## config.mk

```make
export PLATFORM = asap7
export DESIGN_NAME = rotary_quad_gen
export DESIGN_NICKNAME = d
export VERILOG_FILES = /design/src/rtl/rotary_quad_gen.sv
export SDC_FILE = /design/constraint.sdc
export NUM_CORES = 1
export LEC_CHECK = 0
export ABC_AREA = 1
export BUFFER_PORTS_ARGS = -buffer_cell BUFx4_ASAP7_75t_R
export CORE_MARGIN = 2
export CORE_UTILIZATION = 50
export CORNER = TC
export CTS_CLUSTER_DIAMETER = 15
export CTS_CLUSTER_SIZE = 28
export DETAILED_ROUTE_END_ITERATION = 12
export PLACE_DENSITY_LB_ADDON = 0.12
export SYNTH_ARGS = -nofsm -noshare
export SYNTH_HDL_FRONTEND = slang
export SYNTH_SLANG_ARGS = --single-unit
```

## constraint.sdc

```tcl
# times in ps, capacitances in fF
create_clock -name clk -period 628 [get_ports clk]
set_input_delay 31.4 -clock clk [delete_from_list [all_inputs] [get_ports clk]]
set_output_delay 31.4 -clock clk [all_outputs]
set_load 1 [all_outputs]
```

## src/rtl/rotary_quad_gen.sv

```systemverilog
// Quadrature generator emulating a mechanical rotary encoder: each accepted step
// command becomes one detent (four Gray-code transitions) followed by an idle gap.
module rotary_quad_gen #(
    parameter int DIV_WIDTH = 16,
    parameter int POS_WIDTH = 8
) (
    input  logic                 clk,
    input  logic                 rst,
    input  logic                 step_valid,
    input  logic                 step_dir,
    output logic                 step_ready,
    input  logic [DIV_WIDTH-1:0] period,
    output logic                 clk_out,
    output logic                 dt_out,
    output logic                 busy,
    output logic                 done,
    output logic [POS_WIDTH-1:0] position
);

    // state | meaning
    // IDLE  | nothing in progress, outputs parked at 11
    // RUN   | stepping through the four transitions of a detent
    // GAP   | one phase period held at 11 before the next detent may start
    localparam logic [1:0] S_IDLE = 2'd0;
    localparam logic [1:0] S_RUN  = 2'd1;
    localparam logic [1:0] S_GAP  = 2'd2;

    logic [1:0]           state_q, state_d;
    logic [1:0]           phase_idx_q, phase_idx_d;
    logic [DIV_WIDTH-1:0] div_q, div_d;
    logic [DIV_WIDTH-1:0] period_l_q, period_l_d;
    logic                 dir_l_q, dir_l_d;
    logic                 hold_valid_q, hold_valid_d;
    logic                 hold_dir_q, hold_dir_d;
    logic [1:0]           quad_q, quad_d;
    logic                 done_q, done_d;
    logic                 busy_q, busy_d;
    logic [POS_WIDTH-1:0] pos_q, pos_d;

    logic [DIV_WIDTH-1:0] period_eff;
    logic                 accept;

    function automatic logic [1:0] quad_pat(input logic dir, input logic [1:0] idx);
        logic [1:0] pat;
        case (idx)
            2'd0:    pat = dir ? 2'b10 : 2'b01;
            2'd1:    pat = 2'b00;
            2'd2:    pat = dir ? 2'b01 : 2'b10;
            default: pat = 2'b11;
        endcase
        return pat;
    endfunction

    assign period_eff = (period == '0) ? DIV_WIDTH'(1) : period;
    assign step_ready = ~hold_valid_q;
    assign accept     = step_valid & ~hold_valid_q;

    always_comb begin
        state_d      = state_q;
        phase_idx_d  = phase_idx_q;
        div_d        = div_q;
        period_l_d   = period_l_q;
        dir_l_d      = dir_l_q;
        hold_valid_d = hold_valid_q;
        hold_dir_d   = hold_dir_q;
        quad_d       = quad_q;
        done_d       = 1'b0;
        pos_d        = pos_q;

        case (state_q)
            S_IDLE: begin
                if (accept) begin
                    state_d     = S_RUN;
                    dir_l_d     = step_dir;
                    period_l_d  = period_eff;
                    div_d       = period_eff - DIV_WIDTH'(1);
                    phase_idx_d = 2'd0;
                end
            end
            S_RUN: begin
                if (accept) begin
                    hold_valid_d = 1'b1;
                    hold_dir_d   = step_dir;
                end
                if (div_q == '0) begin
                    quad_d      = quad_pat(dir_l_q, phase_idx_q);
                    phase_idx_d = phase_idx_q + 2'd1;
                    div_d       = period_l_q - DIV_WIDTH'(1);
                    if (phase_idx_q == 2'd3) begin
                        state_d = S_GAP;
                        done_d  = 1'b1;
                        pos_d   = dir_l_q ? pos_q - POS_WIDTH'(1) : pos_q + POS_WIDTH'(1);
                    end
                end else begin
                    div_d = div_q - DIV_WIDTH'(1);
                end
            end
            S_GAP: begin
                if (div_q == '0) begin
                    // a held command takes priority; ready is low then, so no new accept
                    if (hold_valid_q || accept) begin
                        state_d      = S_RUN;
                        dir_l_d      = hold_valid_q ? hold_dir_q : step_dir;
                        period_l_d   = period_eff;
                        div_d        = period_eff - DIV_WIDTH'(1);
                        phase_idx_d  = 2'd0;
                        hold_valid_d = 1'b0;
                    end else begin
                        state_d = S_IDLE;
                    end
                end else begin
                    div_d = div_q - DIV_WIDTH'(1);
                    if (accept) begin
                        hold_valid_d = 1'b1;
                        hold_dir_d   = step_dir;
                    end
                end
            end
            default: begin
                state_d      = S_IDLE;
                quad_d       = 2'b11;
                hold_valid_d = 1'b0;
            end
        endcase

        busy_d = (state_d != S_IDLE);
    end

    always_ff @(posedge clk or posedge rst) begin
        if (rst) begin
            state_q      <= S_IDLE;
            phase_idx_q  <= 2'd0;
            div_q        <= '0;
            period_l_q   <= DIV_WIDTH'(1);
            dir_l_q      <= 1'b0;
            hold_valid_q <= 1'b0;
            hold_dir_q   <= 1'b0;
            quad_q       <= 2'b11;
            done_q       <= 1'b0;
            busy_q       <= 1'b0;
            pos_q        <= '0;
        end else begin
            state_q      <= state_d;
            phase_idx_q  <= phase_idx_d;
            div_q        <= div_d;
            period_l_q   <= period_l_d;
            dir_l_q      <= dir_l_d;
            hold_valid_q <= hold_valid_d;
            hold_dir_q   <= hold_dir_d;
            quad_q       <= quad_d;
            done_q       <= done_d;
            busy_q       <= busy_d;
            pos_q        <= pos_d;
        end
    end

    assign clk_out  = quad_q[1];
    assign dt_out   = quad_q[0];
    assign busy     = busy_q;
    assign done     = done_q;
    assign position = pos_q;

endmodule

```

==> results of run 1 <==
[layout by cell type (no fill, tap or decap)]
| master | netlist | routed |
|---|---|---|
| OR4x1 | 3 | 3 |
| AO22x1 | 1 | 1 |
| NOR2x1 | 58 | 58 |
| DFFASRHQNx1 | 51 | 51 |
| NOR3x1 | 3 | 3 |
| XNOR2x2 | 9 | 9 |
| TIEHIx1 | 1 | 51 |
| NOR2x2 | 4 | 4 |
| OAI21x1 | 18 | 18 |
| BUFx3 | 1 | 2 |
| NAND2x2 | 4 | 4 |
| FAx1 | 3 | 3 |
| INVx3 | 0 | 1 |
| INVx4 | 1 | 1 |
| AND3x1 | 14 | 14 |
| INVx2 | 1 | 2 |
| BUFx2 | 3 | 7 |
| AND2x2 | 14 | 14 |
| NAND3x2 | 2 | 2 |
| INVx1 | 67 | 66 |
| AO21x1 | 25 | 25 |
| OAI22x1 | 1 | 1 |
| OA21x2 | 21 | 21 |
| XOR2x2 | 25 | 25 |
| AO221x2 | 1 | 1 |
| AO21x2 | 10 | 10 |
| NAND2x1 | 33 | 33 |
| OR3x1 | 7 | 7 |
| AOI21x1 | 22 | 22 |
| INVx5 | 1 | 1 |
| NOR3x2 | 2 | 2 |
| NAND3x1 | 7 | 7 |
| BUFx4 | 0 | 37 |
| AND4x1 | 1 | 1 |
| AOI22x1 | 12 | 12 |
| AND4x2 | 1 | 1 |
[cells by family (layout without fill, tap and decap cells)]
kind of cell               Yosys count  after routing  synth area share (%)
DFF                                 51             51                  33.6
xor gates and xnor gates            34             34                  9.49
buffers and inverters               79            117                  7.54
and+or+nand+nor                    153            153                  26.9
AOI/OAI and AO/OA                  111            111                  21.2
other                                1             51                0.0761
adders and majority gates            3              3                  1.07
[routing by layer]
| layer | up-vias | track usage (%) |
|---|---|---|
| M5 | 0 | 1.18 |
| M4 | 20 | 1.82 |
| M6 | 0 | 0 |
| M1 | 1501 | - |
| M2 | 2164 | 14.8 |
| M3 | 153 | 10.8 |
| M7 | - | 0 |
[final timing paths]
| check | startpoint | endpoint | slack [ps] | depth (start not counted) |
|---|---|---|---|---|
| max | dir_l_q | position[6] | 229 | 10 |
| min | rst | div_q[2] | -0.2 | 2 |
| max reg2reg | dir_l_q | position[6] | 229 | 10 |
| min reg2reg | div_q[5] | div_q[5] | 64 | 1 |
| max in group asynchronous | rst | quad_q[1] | 502 | 3 |
| min in group clk | period[1] | period_l_q[1] | 4 | 2 |
[layout make-up]
| type | count | area, um^2 |
|---|---|---|
| fill | 599 | 46.7 |
| multi-input combinational | 301 | 33.8 |
| sequential | 51 | 19.3 |
| timing repair buffer | 40 | 3.88 |
| inverter | 70 | 3.19 |
| tap | 78 | 2.27 |
| tie | 51 | 2.23 |
| clock buffer | 6 | 0.583 |
| clock inverter | 1 | 0.0729 |
[what timing repair did]
item	CTS	global route
hold endpoints to repair	4	2
setup buffers	0	0
hold buffers	4	2
[stage by stage]
stage	instances	util (%)	setup slack [ps]	cell area, um^2	hold WS [ps]
6_report	598	58.3	229	65.3	-0.159
5_1_grt	598	58.3	212	65.3	0.176
4_1_cts	596	58.2	227	65.2	0.249
3_5_place_dp	585	57.3	229	64.2	64.7
3_3_place_gp	585	57.3	237	64.2	64.2
2_1_floorplan	482	-	266	59.6	39.3
[registers in the layout, indices dropped and copies added (netlist names), 2 cells and up]
name,count
position,8
period_l_q,16
state_q,2
phase_idx_q,2
div_q,16
quad_q,2
[report_power, final]
part	switching (mW)	leakage (nW)	internal, mW
Clock	0.0299	0.742	0.0168
Combinational	0.0111	45.9	0.00689
Sequential	0.000143	9.21	0.0695
Total	0.0411	55.9	0.0932
==> impl_metrics.xml, run 1 <==
<?xml version="1.0" encoding="UTF-8"?>
<metrics>
  <group name="clock_network">
    <metric name="clock_sinks" unit="">51</metric>
    <metric name="number_of_buffers_added_by_the_clock_tree_synthesis_step" unit="">5</metric>
    <metric name="cts-root-buf" unit="">BUFx4</metric>
    <metric name="cts_tree" unit="">built</metric>
    <metric name="clock_tree.buffer_depth" unit="">2</metric>
    <metric name="clk_pin_slew" unit="ps">28</metric>
    <metric name="ctsResizeCount" unit="">0</metric>
    <metric name="ctsHtreeMaxLevel" unit="">2</metric>
    <metric name="clkLatencyLatePin" unit="ps">59</metric>
  </group>
  <group name="timing">
    <metric name="slew_headroom" unit="%">60.8</metric>
    <metric name="rsz0062_at_grt" unit="">no</metric>
    <metric name="setup_violations" unit="">0</metric>
    <metric name="fmax" unit="GHz">2.51</metric>
    <metric name="finalCriticalPeriod" unit="ps">399</metric>
    <metric name="worst-slew-pin-transition" unit="ps">125</metric>
    <metric name="finClkSkew" unit="ps">4.73</metric>
    <metric name="hold_viol" unit="">1</metric>
    <metric name="final.period_utilization" unit="%">63.5</metric>
    <metric name="worst_hold_slack" unit="ps">-0.159</metric>
    <metric name="setup_tns" unit="ps">0</metric>
    <metric name="timing_max_transition_violations_final" unit="">0</metric>
  </group>
  <group name="route">
    <metric name="topRoutingLayerUsed" unit="">M5</metric>
    <metric name="wl_per_cell" unit="um">1.68</metric>
    <metric name="detail_route.iter0.violations" unit="">58</metric>
    <metric name="m4_wirelength" unit="um">83</metric>
    <metric name="routed-via-count" unit="">3838</metric>
    <metric name="m3RoutedLength" unit="um">459</metric>
    <metric name="detail_route.first_pass.iterations" unit="">2</metric>
    <metric name="via_cell_ratio" unit="">6.42</metric>
    <metric name="remaining_drc_errors" unit="">0</metric>
    <metric name="m2Wirelength" unit="um">442</metric>
    <metric name="ant_nets" unit="">0</metric>
    <metric name="route.final.wire_length" unit="mm">1.01</metric>
  </group>
  <group name="setup_path">
    <metric name="worst_ep_arrival_time" unit="ps">444</metric>
    <metric name="required" unit="ps">674</metric>
    <metric name="endpoint_class_of_the_critical_path" unit="">register</metric>
    <metric name="crit_path_max_delay_cell_type" unit="">DFFASRHQNx1</metric>
    <metric name="critical_path.n_buffers_inverters" unit="">3</metric>
    <metric name="timing.setup.critical_path_class" unit="">register to register</metric>
    <metric name="worst_path_largest_cell_delay" unit="ps">91</metric>
    <metric name="critPathTopFamily" unit="">adder cells</metric>
    <metric name="critPathMaxFanout" unit="">7</metric>
    <metric name="path_cells" unit="">INVx1 &gt; FAx1 &gt; INVx1 &gt; FAx1 &gt; INVx1 &gt; FAx1 &gt; NOR2x1 &gt; AO21x1 &gt; XOR2x2 &gt; AO21x1</metric>
    <metric name="crit_path_start_kind" unit="">register</metric>
  </group>
  <group name="logic_synthesis">
    <metric name="ys_top_cells_by_count" unit="">INVx1 (67), NOR2x1 (58), DFFASRHQNx1 (51)</metric>
    <metric name="syn_area" unit="um^2">57.5</metric>
    <metric name="netlist.area_leader.share" unit="%">33.6</metric>
    <metric name="yosys.area.top_type" unit="">DFFASRHQNx1</metric>
    <metric name="unique_masters_post_synth" unit="">36</metric>
    <metric name="yosys_warnings" unit="">1</metric>
    <metric name="postSynth.topFlopCell" unit="">DFFASRHQNx1</metric>
    <metric name="synth.yosys.seq_area_share" unit="%">33.6</metric>
    <metric name="fraction_of_synthesis_flops_using_an_asynchronous_set_or_reset_pin" unit="%">100</metric>
    <metric name="syn_avg_cell_area" unit="um^2">0.133</metric>
    <metric name="synthTopCellsByArea" unit="">DFFASRHQNx1 (34%), NOR2x1 (8.8%), XOR2x2 (7.0%), INVx1 (5.1%), NAND2x1 (5.0%)</metric>
    <metric name="ys_ff_latch" unit="">51</metric>
    <metric name="synth_most_common_cell" unit="">INVx1</metric>
    <metric name="synth_cells" unit="">432</metric>
  </group>
  <group name="global_routing">
    <metric name="grt.overflow.total" unit="">0</metric>
    <metric name="grt_start_max_net_pins" unit="">27</metric>
    <metric name="first_pass_grt_wire_length" unit="mm">1.66</metric>
    <metric name="globalRouteTotalUtil" unit="%">5.84</metric>
    <metric name="grt_pass1_vias" unit="">3412</metric>
  </group>
  <group name="floorplan">
    <metric name="floorplan.initialDensity" unit="%">51.3</metric>
    <metric name="ioPinCount" unit="">33</metric>
    <metric name="die_height" unit="um">14.7</metric>
    <metric name="die-area" unit="um^2">217</metric>
    <metric name="std_cell_rows" unit="">39</metric>
    <metric name="die_width" unit="um">14.7</metric>
    <metric name="core_area" unit="um^2">112</metric>
  </group>
  <group name="finish">
    <metric name="share_of_cells_above_drive_strength_1" unit="%">27.7</metric>
    <metric name="num_antenna_cells" unit="">0</metric>
    <metric name="finish.net_count" unit="">543</metric>
    <metric name="syn_to_final_growth" unit="%">13.7</metric>
  </group>
  <group name="placed_design">
    <metric name="globalplace.congestion" unit="">0.556</metric>
    <metric name="buffers_added_on_ports" unit="">32</metric>
    <metric name="hpwlAfterDp" unit="um">808</metric>
  </group>
  <group name="pwr">
    <metric name="cellPowerDensity" unit="nW/um^2">2060</metric>
    <metric name="leakagePower" unit="nW">55.9</metric>
    <metric name="finalPower" unit="uW">134</metric>
    <metric name="ir_worst_vdd" unit="V">0.000912</metric>
  </group>
  <group name="flow_run">
    <metric name="cap_viol_max_count" unit="">0</metric>
  </group>
  <group name="run_status">
    <metric name="status" unit="">finished, violations left</metric>
    <metric name="failed_checks" unit="">hold timing</metric>
  </group>
  <group name="worst_hold_path">
    <metric name="class_of_the_most_critical_hold_timing_path" unit="">input port to async pin</metric>
  </group>
</metrics>
(Power assumes the default switching activity.)
==> run 2: changes to the inputs <==
clock period = 405 ps   (was 628 ps; I/O delays follow)
==> run 2 against run 1 <==
The run now ends clean. Critical path depth stayed put. Count of clock-buffer cells in the layout is 2 higher. Maximum frequency is 7.9% higher. Non-clock buffer count is 15 higher. Cell count is 2.7% higher. Via count is 1.6% higher. Die area stayed put. Register-to-register slack worse by 190 ps. Sequential power is 55% higher. Sequential share of layout area is 0.61 points lower.
==> impl_metrics.xml, run 2 (same netlist as run 1, synthesis figures left out) <==
<?xml version="1.0" encoding="UTF-8"?>
<metrics>
  <group name="setup_path">
    <metric name="worst_ep_arrival_time" unit="ps">412</metric>
    <metric name="timing.setup.critical_path_class" unit="">register to register</metric>
    <metric name="crit_path_start_kind" unit="">register</metric>
    <metric name="r2r_setup_slack" unit="ps">36</metric>
    <metric name="path_cells" unit="">NAND3x2 &gt; NOR3x2 &gt; NAND3x2 &gt; NOR2x2 &gt; NAND2x2 &gt; NAND2x2 &gt; NAND2x2 &gt; INVx5 &gt; NOR2x1 &gt; AO21x2</metric>
    <metric name="worst_path_largest_cell_delay" unit="ps">81</metric>
    <metric name="crit_path_max_delay_cell_type" unit="">DFFASRHQNx1</metric>
    <metric name="crit_top_cell" unit="">NAND2x2</metric>
    <metric name="worst_r2r_startpoint" unit="">div_q[1]</metric>
    <metric name="worst-path-stages" unit="">10</metric>
    <metric name="endpoint_class_of_the_critical_path" unit="">register</metric>
    <metric name="rr_endpoint" unit="">period_l_q[0]</metric>
    <metric name="critical_path.n_buffers_inverters" unit="">1</metric>
    <metric name="critPathMaxFanout" unit="">22</metric>
    <metric name="r2r_cells" unit="">10</metric>
    <metric name="critPathTopFamily" unit="">simple AND/OR/NAND/NOR gates</metric>
    <metric name="required" unit="ps">448</metric>
  </group>
  <group name="floorplan">
    <metric name="std_cell_rows" unit="">39</metric>
    <metric name="die_height" unit="um">14.7</metric>
    <metric name="core_area" unit="um^2">112</metric>
    <metric name="floorplan.initialDensity" unit="%">51.3</metric>
    <metric name="die-area" unit="um^2">217</metric>
    <metric name="ioPinCount" unit="">33</metric>
    <metric name="die_width" unit="um">14.7</metric>
  </group>
  <group name="pwr">
    <metric name="cellPowerDensity" unit="nW/um^2">3330</metric>
    <metric name="sequential_power_share" unit="%">48.6</metric>
    <metric name="comb_power_share" unit="%">13.4</metric>
    <metric name="cellInternalPower" unit="uW">157</metric>
    <metric name="leakagePower" unit="nW">58.0</metric>
    <metric name="switching_share" unit="%">29.2</metric>
    <metric name="ir_worst_vdd" unit="V">0.00159</metric>
    <metric name="clock_power_share" unit="%">38.0</metric>
    <metric name="p_switching" unit="uW">64.7</metric>
  </group>
  <group name="clock_network">
    <metric name="clk_pin_slew" unit="ps">28</metric>
    <metric name="cts-root-buf" unit="">BUFx4</metric>
    <metric name="postCtsHoldBufs" unit="">14</metric>
    <metric name="cts_tree" unit="">built</metric>
    <metric name="clkLatencyLatePin" unit="ps">59</metric>
    <metric name="ctsHtreeMaxLevel" unit="">2</metric>
    <metric name="clock_tree.buffer_depth" unit="">2</metric>
    <metric name="post-cts-setup-buffers" unit="">0</metric>
    <metric name="clock_sinks" unit="">51</metric>
    <metric name="ctsResizeCount" unit="">0</metric>
    <metric name="number_of_buffers_added_by_the_clock_tree_synthesis_step" unit="">5</metric>
  </group>
  <group name="route">
    <metric name="ant_nets" unit="">0</metric>
    <metric name="detail_route.first_pass.iterations" unit="">2</metric>
    <metric name="topRoutingLayerUsed" unit="">M5</metric>
    <metric name="remaining_drc_errors" unit="">0</metric>
    <metric name="via_cell_ratio" unit="">6.35</metric>
    <metric name="routed-via-count" unit="">3898</metric>
    <metric name="route.final.wire_length" unit="mm">1.01</metric>
    <metric name="wl_per_cell" unit="um">1.65</metric>
    <metric name="detail_route.iter0.violations" unit="">99</metric>
    <metric name="m4_wirelength" unit="um">89</metric>
    <metric name="m3RoutedLength" unit="um">448</metric>
    <metric name="m2Wirelength" unit="um">451</metric>
  </group>
  <group name="placed_design">
    <metric name="globalplace.congestion" unit="">0.560</metric>
    <metric name="buffers_added_on_ports" unit="">32</metric>
    <metric name="hpwlAfterDp" unit="um">820</metric>
  </group>
  <group name="timing">
    <metric name="final.period_utilization" unit="%">91.2</metric>
    <metric name="rsz0062_at_grt" unit="">no</metric>
    <metric name="slew_headroom" unit="%">49.7</metric>
    <metric name="worst-slew-pin-transition" unit="ps">161</metric>
    <metric name="setup_violations" unit="">0</metric>
    <metric name="timing_max_transition_violations_final" unit="">0</metric>
    <metric name="finClkSkew" unit="ps">4.20</metric>
    <metric name="setup_tns" unit="ps">0</metric>
    <metric name="hold_viol" unit="">0</metric>
    <metric name="finalCriticalPeriod" unit="ps">369</metric>
    <metric name="fmax" unit="GHz">2.71</metric>
  </group>
  <group name="finish">
    <metric name="share_of_cells_above_drive_strength_1" unit="%">29.9</metric>
    <metric name="postLayoutCoreUtil" unit="%">59.5</metric>
    <metric name="finish.net_count" unit="">558</metric>
    <metric name="syn_to_final_growth" unit="%">16.1</metric>
    <metric name="layout_common_cells" unit="">INVx1 (66), NOR2x1 (58), DFFASRHQNx1 (51), TIEHIx1 (51), BUFx4 (37)</metric>
    <metric name="num_antenna_cells" unit="">0</metric>
    <metric name="final_common_cell" unit="">INVx1</metric>
  </group>
  <group name="flow_run">
    <metric name="cap_viol_max_count" unit="">0</metric>
  </group>
  <group name="global_routing">
    <metric name="grt_pass1_vias" unit="">3478</metric>
    <metric name="grt_start_max_net_pins" unit="">34</metric>
    <metric name="globalRouteTotalUtil" unit="%">5.96</metric>
    <metric name="first_pass_grt_wire_length" unit="mm">1.69</metric>
    <metric name="grt.overflow.total" unit="">0</metric>
  </group>
  <group name="worst_hold_path">
    <metric name="hold-path-endpoint" unit="">hold_dir_q</metric>
    <metric name="hold_depth" unit="">3</metric>
    <metric name="hold_path_startpoint" unit="">step_dir</metric>
    <metric name="class_of_the_most_critical_hold_timing_path" unit="">input port to register</metric>
  </group>
  <group name="run_status">
    <metric name="status" unit="">complete, no violations</metric>
  </group>
</metrics>
[run 2: worst reg2reg max path, stage delays in order, from the launching register on]
cell and delay [ps]:
DFFASRHQNx1 81, NAND3x2 37, NOR3x2 29, NAND3x2 34, NOR2x2 24, NAND2x2 20, NAND2x2 23, NAND2x2 34
INVx5 32, NOR2x1 21, AO21x2 19
[run 2: power by group through the flow]
| stage | clock network, mW | logic [mW] | registers, mW |
|---|---|---|---|
| after detailed placement | 0 | 0.0271 | 0.112 |
| after floorplan | 0 | 0.0175 | 0.112 |
| after global routing | 0.0903 | 0.0316 | 0.108 |
| final | 0.0843 | 0.0297 | 0.108 |
| after global placement | 0 | 0.0271 | 0.112 |
| after CTS | 0.0856 | 0.0294 | 0.108 |
[run 2: per-stage QoR]
step                      hold slack, ps  area (um^2)  std cells  setup slack (ps)  power (mW)
after floorplan                     28.1         59.6        482              42.8       0.129
after global placement              54.0         64.7        591              51.5       0.139
after detailed placement            53.9         64.7        591              43.1       0.139
after CTS                           1.18         66.6        613              37.2       0.223
after global routing                1.25         66.7        614              13.7       0.230
final                               2.91         66.7        614              35.5       0.222
[run 2: per-layer routing]
layer  up-vias  GRT usage, %
M1        1532             -
M5           0          1.24
M7           -             0
M3         168          10.5
M2        2173          15.6
M6           0             0
M4          25          1.87
[run 2: how the worst max path moves through the flow]
| stage | startpoint | slack (ps) | to |
|---|---|---|---|
| floorplan | dir_l_q | 43 | position[6] |
| global placement | div_q[1] | 52 | period_l_q[3] |
| detailed placement | div_q[1] | 43 | period_l_q[15] |
| CTS | div_q[1] | 37 | period_l_q[2] |
| global route | div_q[1] | 14 | period_l_q[6] |
| finish | div_q[1] | 36 | period_l_q[0] |
[run 2: final cells by class]
class                           instances  area (um^2)
Fill cell                             631         45.3
Multi-Input combinational cell        301         33.8
Sequential cell                        51         19.3
Timing Repair Buffer                   55         5.06
Inverter                               70         3.19
Tap cell                               78         2.27
Tie cell                               51         2.23
Clock buffer                            8        0.860
==> run 3: changes to the inputs <==
CTS_BUF_LIST = BUFx2_ASAP7_75t_R BUFx4_ASAP7_75t_R BUFx8_ASAP7_75t_R   (was not set)
==> run 3 against run 2 <==
Hold slack worse by 0.27 ps. Global-route usage is 0.051 points higher. Worst setup slack worse by 0.74 ps. Combinational power hardly changed. Flip-flop and latch count stayed put. Count of clock-buffer cells in the layout is 1 lower. Register-to-register slack hardly changed. Clock skew is 0.15 ps lower. Clock power is 11% lower. Cell count stayed put. Via count is 0.87% lower. Wire length is 0.30% higher. Critical path type unchanged. Critical endpoint unchanged.
==> impl_metrics.xml, run 3 (same netlist as run 1, synthesis figures left out) <==
<?xml version="1.0" encoding="UTF-8"?>
<metrics>
  <group name="timing">
    <metric name="worst_hold_slack" unit="ps">2.64</metric>
    <metric name="setup_violations" unit="">0</metric>
    <metric name="slew_headroom" unit="%">49.9</metric>
    <metric name="finClkSkew" unit="ps">4.05</metric>
    <metric name="timing_max_transition_violations_final" unit="">0</metric>
    <metric name="worst-slew-pin-transition" unit="ps">160</metric>
    <metric name="setup_tns" unit="ps">0</metric>
    <metric name="finalCriticalPeriod" unit="ps">370</metric>
    <metric name="rsz0062_at_grt" unit="">no</metric>
    <metric name="hold_viol" unit="">0</metric>
    <metric name="fmax" unit="GHz">2.70</metric>
    <metric name="final.period_utilization" unit="%">91.4</metric>
  </group>
  <group name="finish">
    <metric name="layout_common_cells" unit="">INVx1 (66), NOR2x1 (58), DFFASRHQNx1 (51), TIEHIx1 (51), BUFx4 (37)</metric>
    <metric name="finish.net_count" unit="">558</metric>
    <metric name="share_of_cells_above_drive_strength_1" unit="%">29.9</metric>
    <metric name="postLayoutCoreUtil" unit="%">59.4</metric>
    <metric name="final_common_cell" unit="">INVx1</metric>
    <metric name="num_antenna_cells" unit="">0</metric>
    <metric name="count_of_non_filler_cells_in_the_finished_layout" unit="">614</metric>
    <metric name="syn_to_final_growth" unit="%">15.8</metric>
  </group>
  <group name="placed_design">
    <metric name="buffers_added_on_ports" unit="">32</metric>
    <metric name="numPlacedInstances" unit="">591</metric>
    <metric name="globalplace.congestion" unit="">0.560</metric>
    <metric name="hpwlAfterDp" unit="um">820</metric>
  </group>
  <group name="pwr">
    <metric name="cellPowerDensity" unit="nW/um^2">3190</metric>
    <metric name="sequential_power_share" unit="%">50.8</metric>
    <metric name="switching_share" unit="%">30.6</metric>
    <metric name="leakagePower" unit="nW">57.8</metric>
    <metric name="p_switching" unit="uW">65.0</metric>
    <metric name="cellInternalPower" unit="uW">148</metric>
    <metric name="ir_worst_vdd" unit="V">0.00184</metric>
    <metric name="clock_power_share" unit="%">35.2</metric>
    <metric name="comb_power_share" unit="%">14.0</metric>
  </group>
  <group name="clock_network">
    <metric name="ctsHtreeMaxLevel" unit="">2</metric>
    <metric name="clkLatencyLatePin" unit="ps">59</metric>
    <metric name="number_of_buffers_added_by_the_clock_tree_synthesis_step" unit="">5</metric>
    <metric name="cts_tree" unit="">built</metric>
    <metric name="cts-root-buf" unit="">BUFx4</metric>
    <metric name="clk_pin_slew" unit="ps">28</metric>
    <metric name="clock_tree.buffer_depth" unit="">2</metric>
    <metric name="clock_sinks" unit="">51</metric>
  </group>
  <group name="setup_path">
    <metric name="timing.setup.critical_path_class" unit="">register to register</metric>
    <metric name="crit_path_start_kind" unit="">register</metric>
    <metric name="endpoint_class_of_the_critical_path" unit="">register</metric>
    <metric name="critPathMaxFanout" unit="">22</metric>
    <metric name="r2r_cells" unit="">10</metric>
    <metric name="crit_start" unit="">div_q[1]</metric>
    <metric name="required" unit="ps">448</metric>
    <metric name="r2r_setup_slack" unit="ps">35</metric>
    <metric name="worst_r2r_startpoint" unit="">div_q[1]</metric>
    <metric name="rr_endpoint" unit="">period_l_q[0]</metric>
    <metric name="worst_ep_arrival_time" unit="ps">413</metric>
  </group>
  <group name="floorplan">
    <metric name="die_width" unit="um">14.7</metric>
    <metric name="die-area" unit="um^2">217</metric>
    <metric name="floorplan.initialDensity" unit="%">51.3</metric>
    <metric name="core_area" unit="um^2">112</metric>
    <metric name="ioPinCount" unit="">33</metric>
    <metric name="std_cell_rows" unit="">39</metric>
    <metric name="die_height" unit="um">14.7</metric>
  </group>
  <group name="worst_hold_path">
    <metric name="class_of_the_most_critical_hold_timing_path" unit="">input port to register</metric>
    <metric name="hold_path_startpoint" unit="">step_dir</metric>
    <metric name="hold-path-endpoint" unit="">hold_dir_q</metric>
    <metric name="hold_depth" unit="">3</metric>
  </group>
  <group name="route">
    <metric name="wl_per_cell" unit="um">1.65</metric>
    <metric name="via_cell_ratio" unit="">6.29</metric>
    <metric name="ant_nets" unit="">0</metric>
    <metric name="route.final.wire_length" unit="mm">1.02</metric>
    <metric name="remaining_drc_errors" unit="">0</metric>
    <metric name="detail_route.first_pass.iterations" unit="">3</metric>
    <metric name="detail_route.iter0.violations" unit="">102</metric>
    <metric name="routed-via-count" unit="">3864</metric>
  </group>
  <group name="global_routing">
    <metric name="grt_start_max_net_pins" unit="">34</metric>
    <metric name="first_pass_grt_wire_length" unit="mm">1.70</metric>
    <metric name="globalRouteTotalUtil" unit="%">6.01</metric>
    <metric name="grt.overflow.total" unit="">0</metric>
    <metric name="grt_pass1_vias" unit="">3484</metric>
  </group>
  <group name="flow_run">
    <metric name="cap_viol_max_count" unit="">0</metric>
  </group>
  <group name="run_status">
    <metric name="status" unit="">complete, no violations</metric>
  </group>
</metrics>
==> run 3: repair_timing <==
action | in CTS | in global routing
setup buffers | 0 | 0
resized for setup | 0 | 0
hold buffers | 14 | 1
hold endpoints to repair | 18 | 1
==> run 3: stage by stage <==
| stage | cell area (um^2) | power (mW) | setup WS, ps |
|---|---|---|---|
| global placement | 64.7 | 0.139 | 51.5 |
| detailed placement | 64.7 | 0.139 | 43.1 |
| finish | 66.6 | 0.213 | 34.8 |
| global route | 66.6 | 0.220 | 13.5 |
| floorplan | 59.6 | 0.129 | 42.8 |
| CTS | 66.5 | 0.213 | 37.1 |
==> run 3: worst max-delay path by stage <==
| stage | to | slack [ps] | cells after the start |
|---|---|---|---|
| floorplan | position[6] | 43 | 11 |
| global placement | period_l_q[3] | 52 | 10 |
| detailed placement | period_l_q[15] | 43 | 10 |
| CTS | period_l_q[2] | 37 | 10 |
| global route | period_l_q[6] | 14 | 10 |
| finish | period_l_q[0] | 35 | 10 |
==> run 3: layer usage <==
metal | vias to the layer above | GRT usage, % | routed length (um) | part of all wire (%)
M2 | 2145 | 15.6 | 450 | 44
M6 | 0 | 0 | 0 | 0
M4 | 23 | 1.89 | 89 | 8.8
M5 | 0 | 1.33 | 23 | 2.3
M7 | - | 0 | 0 | 0
M1 | 1532 | - | - | -
M3 | 164 | 10.7 | 451 | 44
==> run 3: power by group through the flow <==
| stage | Sequential [mW] | Combinational (mW) | Clock, mW |
|---|---|---|---|
| final | 0.108 | 0.0297 | 0.0749 |
| after global routing | 0.108 | 0.0317 | 0.0808 |
| after CTS | 0.108 | 0.0295 | 0.0760 |
| after detailed placement | 0.112 | 0.0271 | 0 |
| after global placement | 0.112 | 0.0271 | 0 |
| after floorplan | 0.112 | 0.0175 | 0 |
==> run 3: layout make-up <==
cell class / instances / area, um^2
fill: 636 / 45.5
multi-input combinational: 301 / 33.8
sequential: 51 / 19.3
timing repair buffer: 55 / 5.06
inverter: 70 / 3.19
tap: 78 / 2.27
tie: 51 / 2.23
clock buffer: 7 / 0.656
clock inverter: 1 / 0.0583
==> run 3: critical path, cell delays in order, from the launching register on <==
cell,delay [ps]
DFFASRHQNx1,81
NAND3x2,36
NOR3x2,28
NAND3x2,33
NOR2x2,23
NAND2x2,20
NAND2x2,23
NAND2x2,33
INVx5,30
NOR2x1,16
AO21x2,19
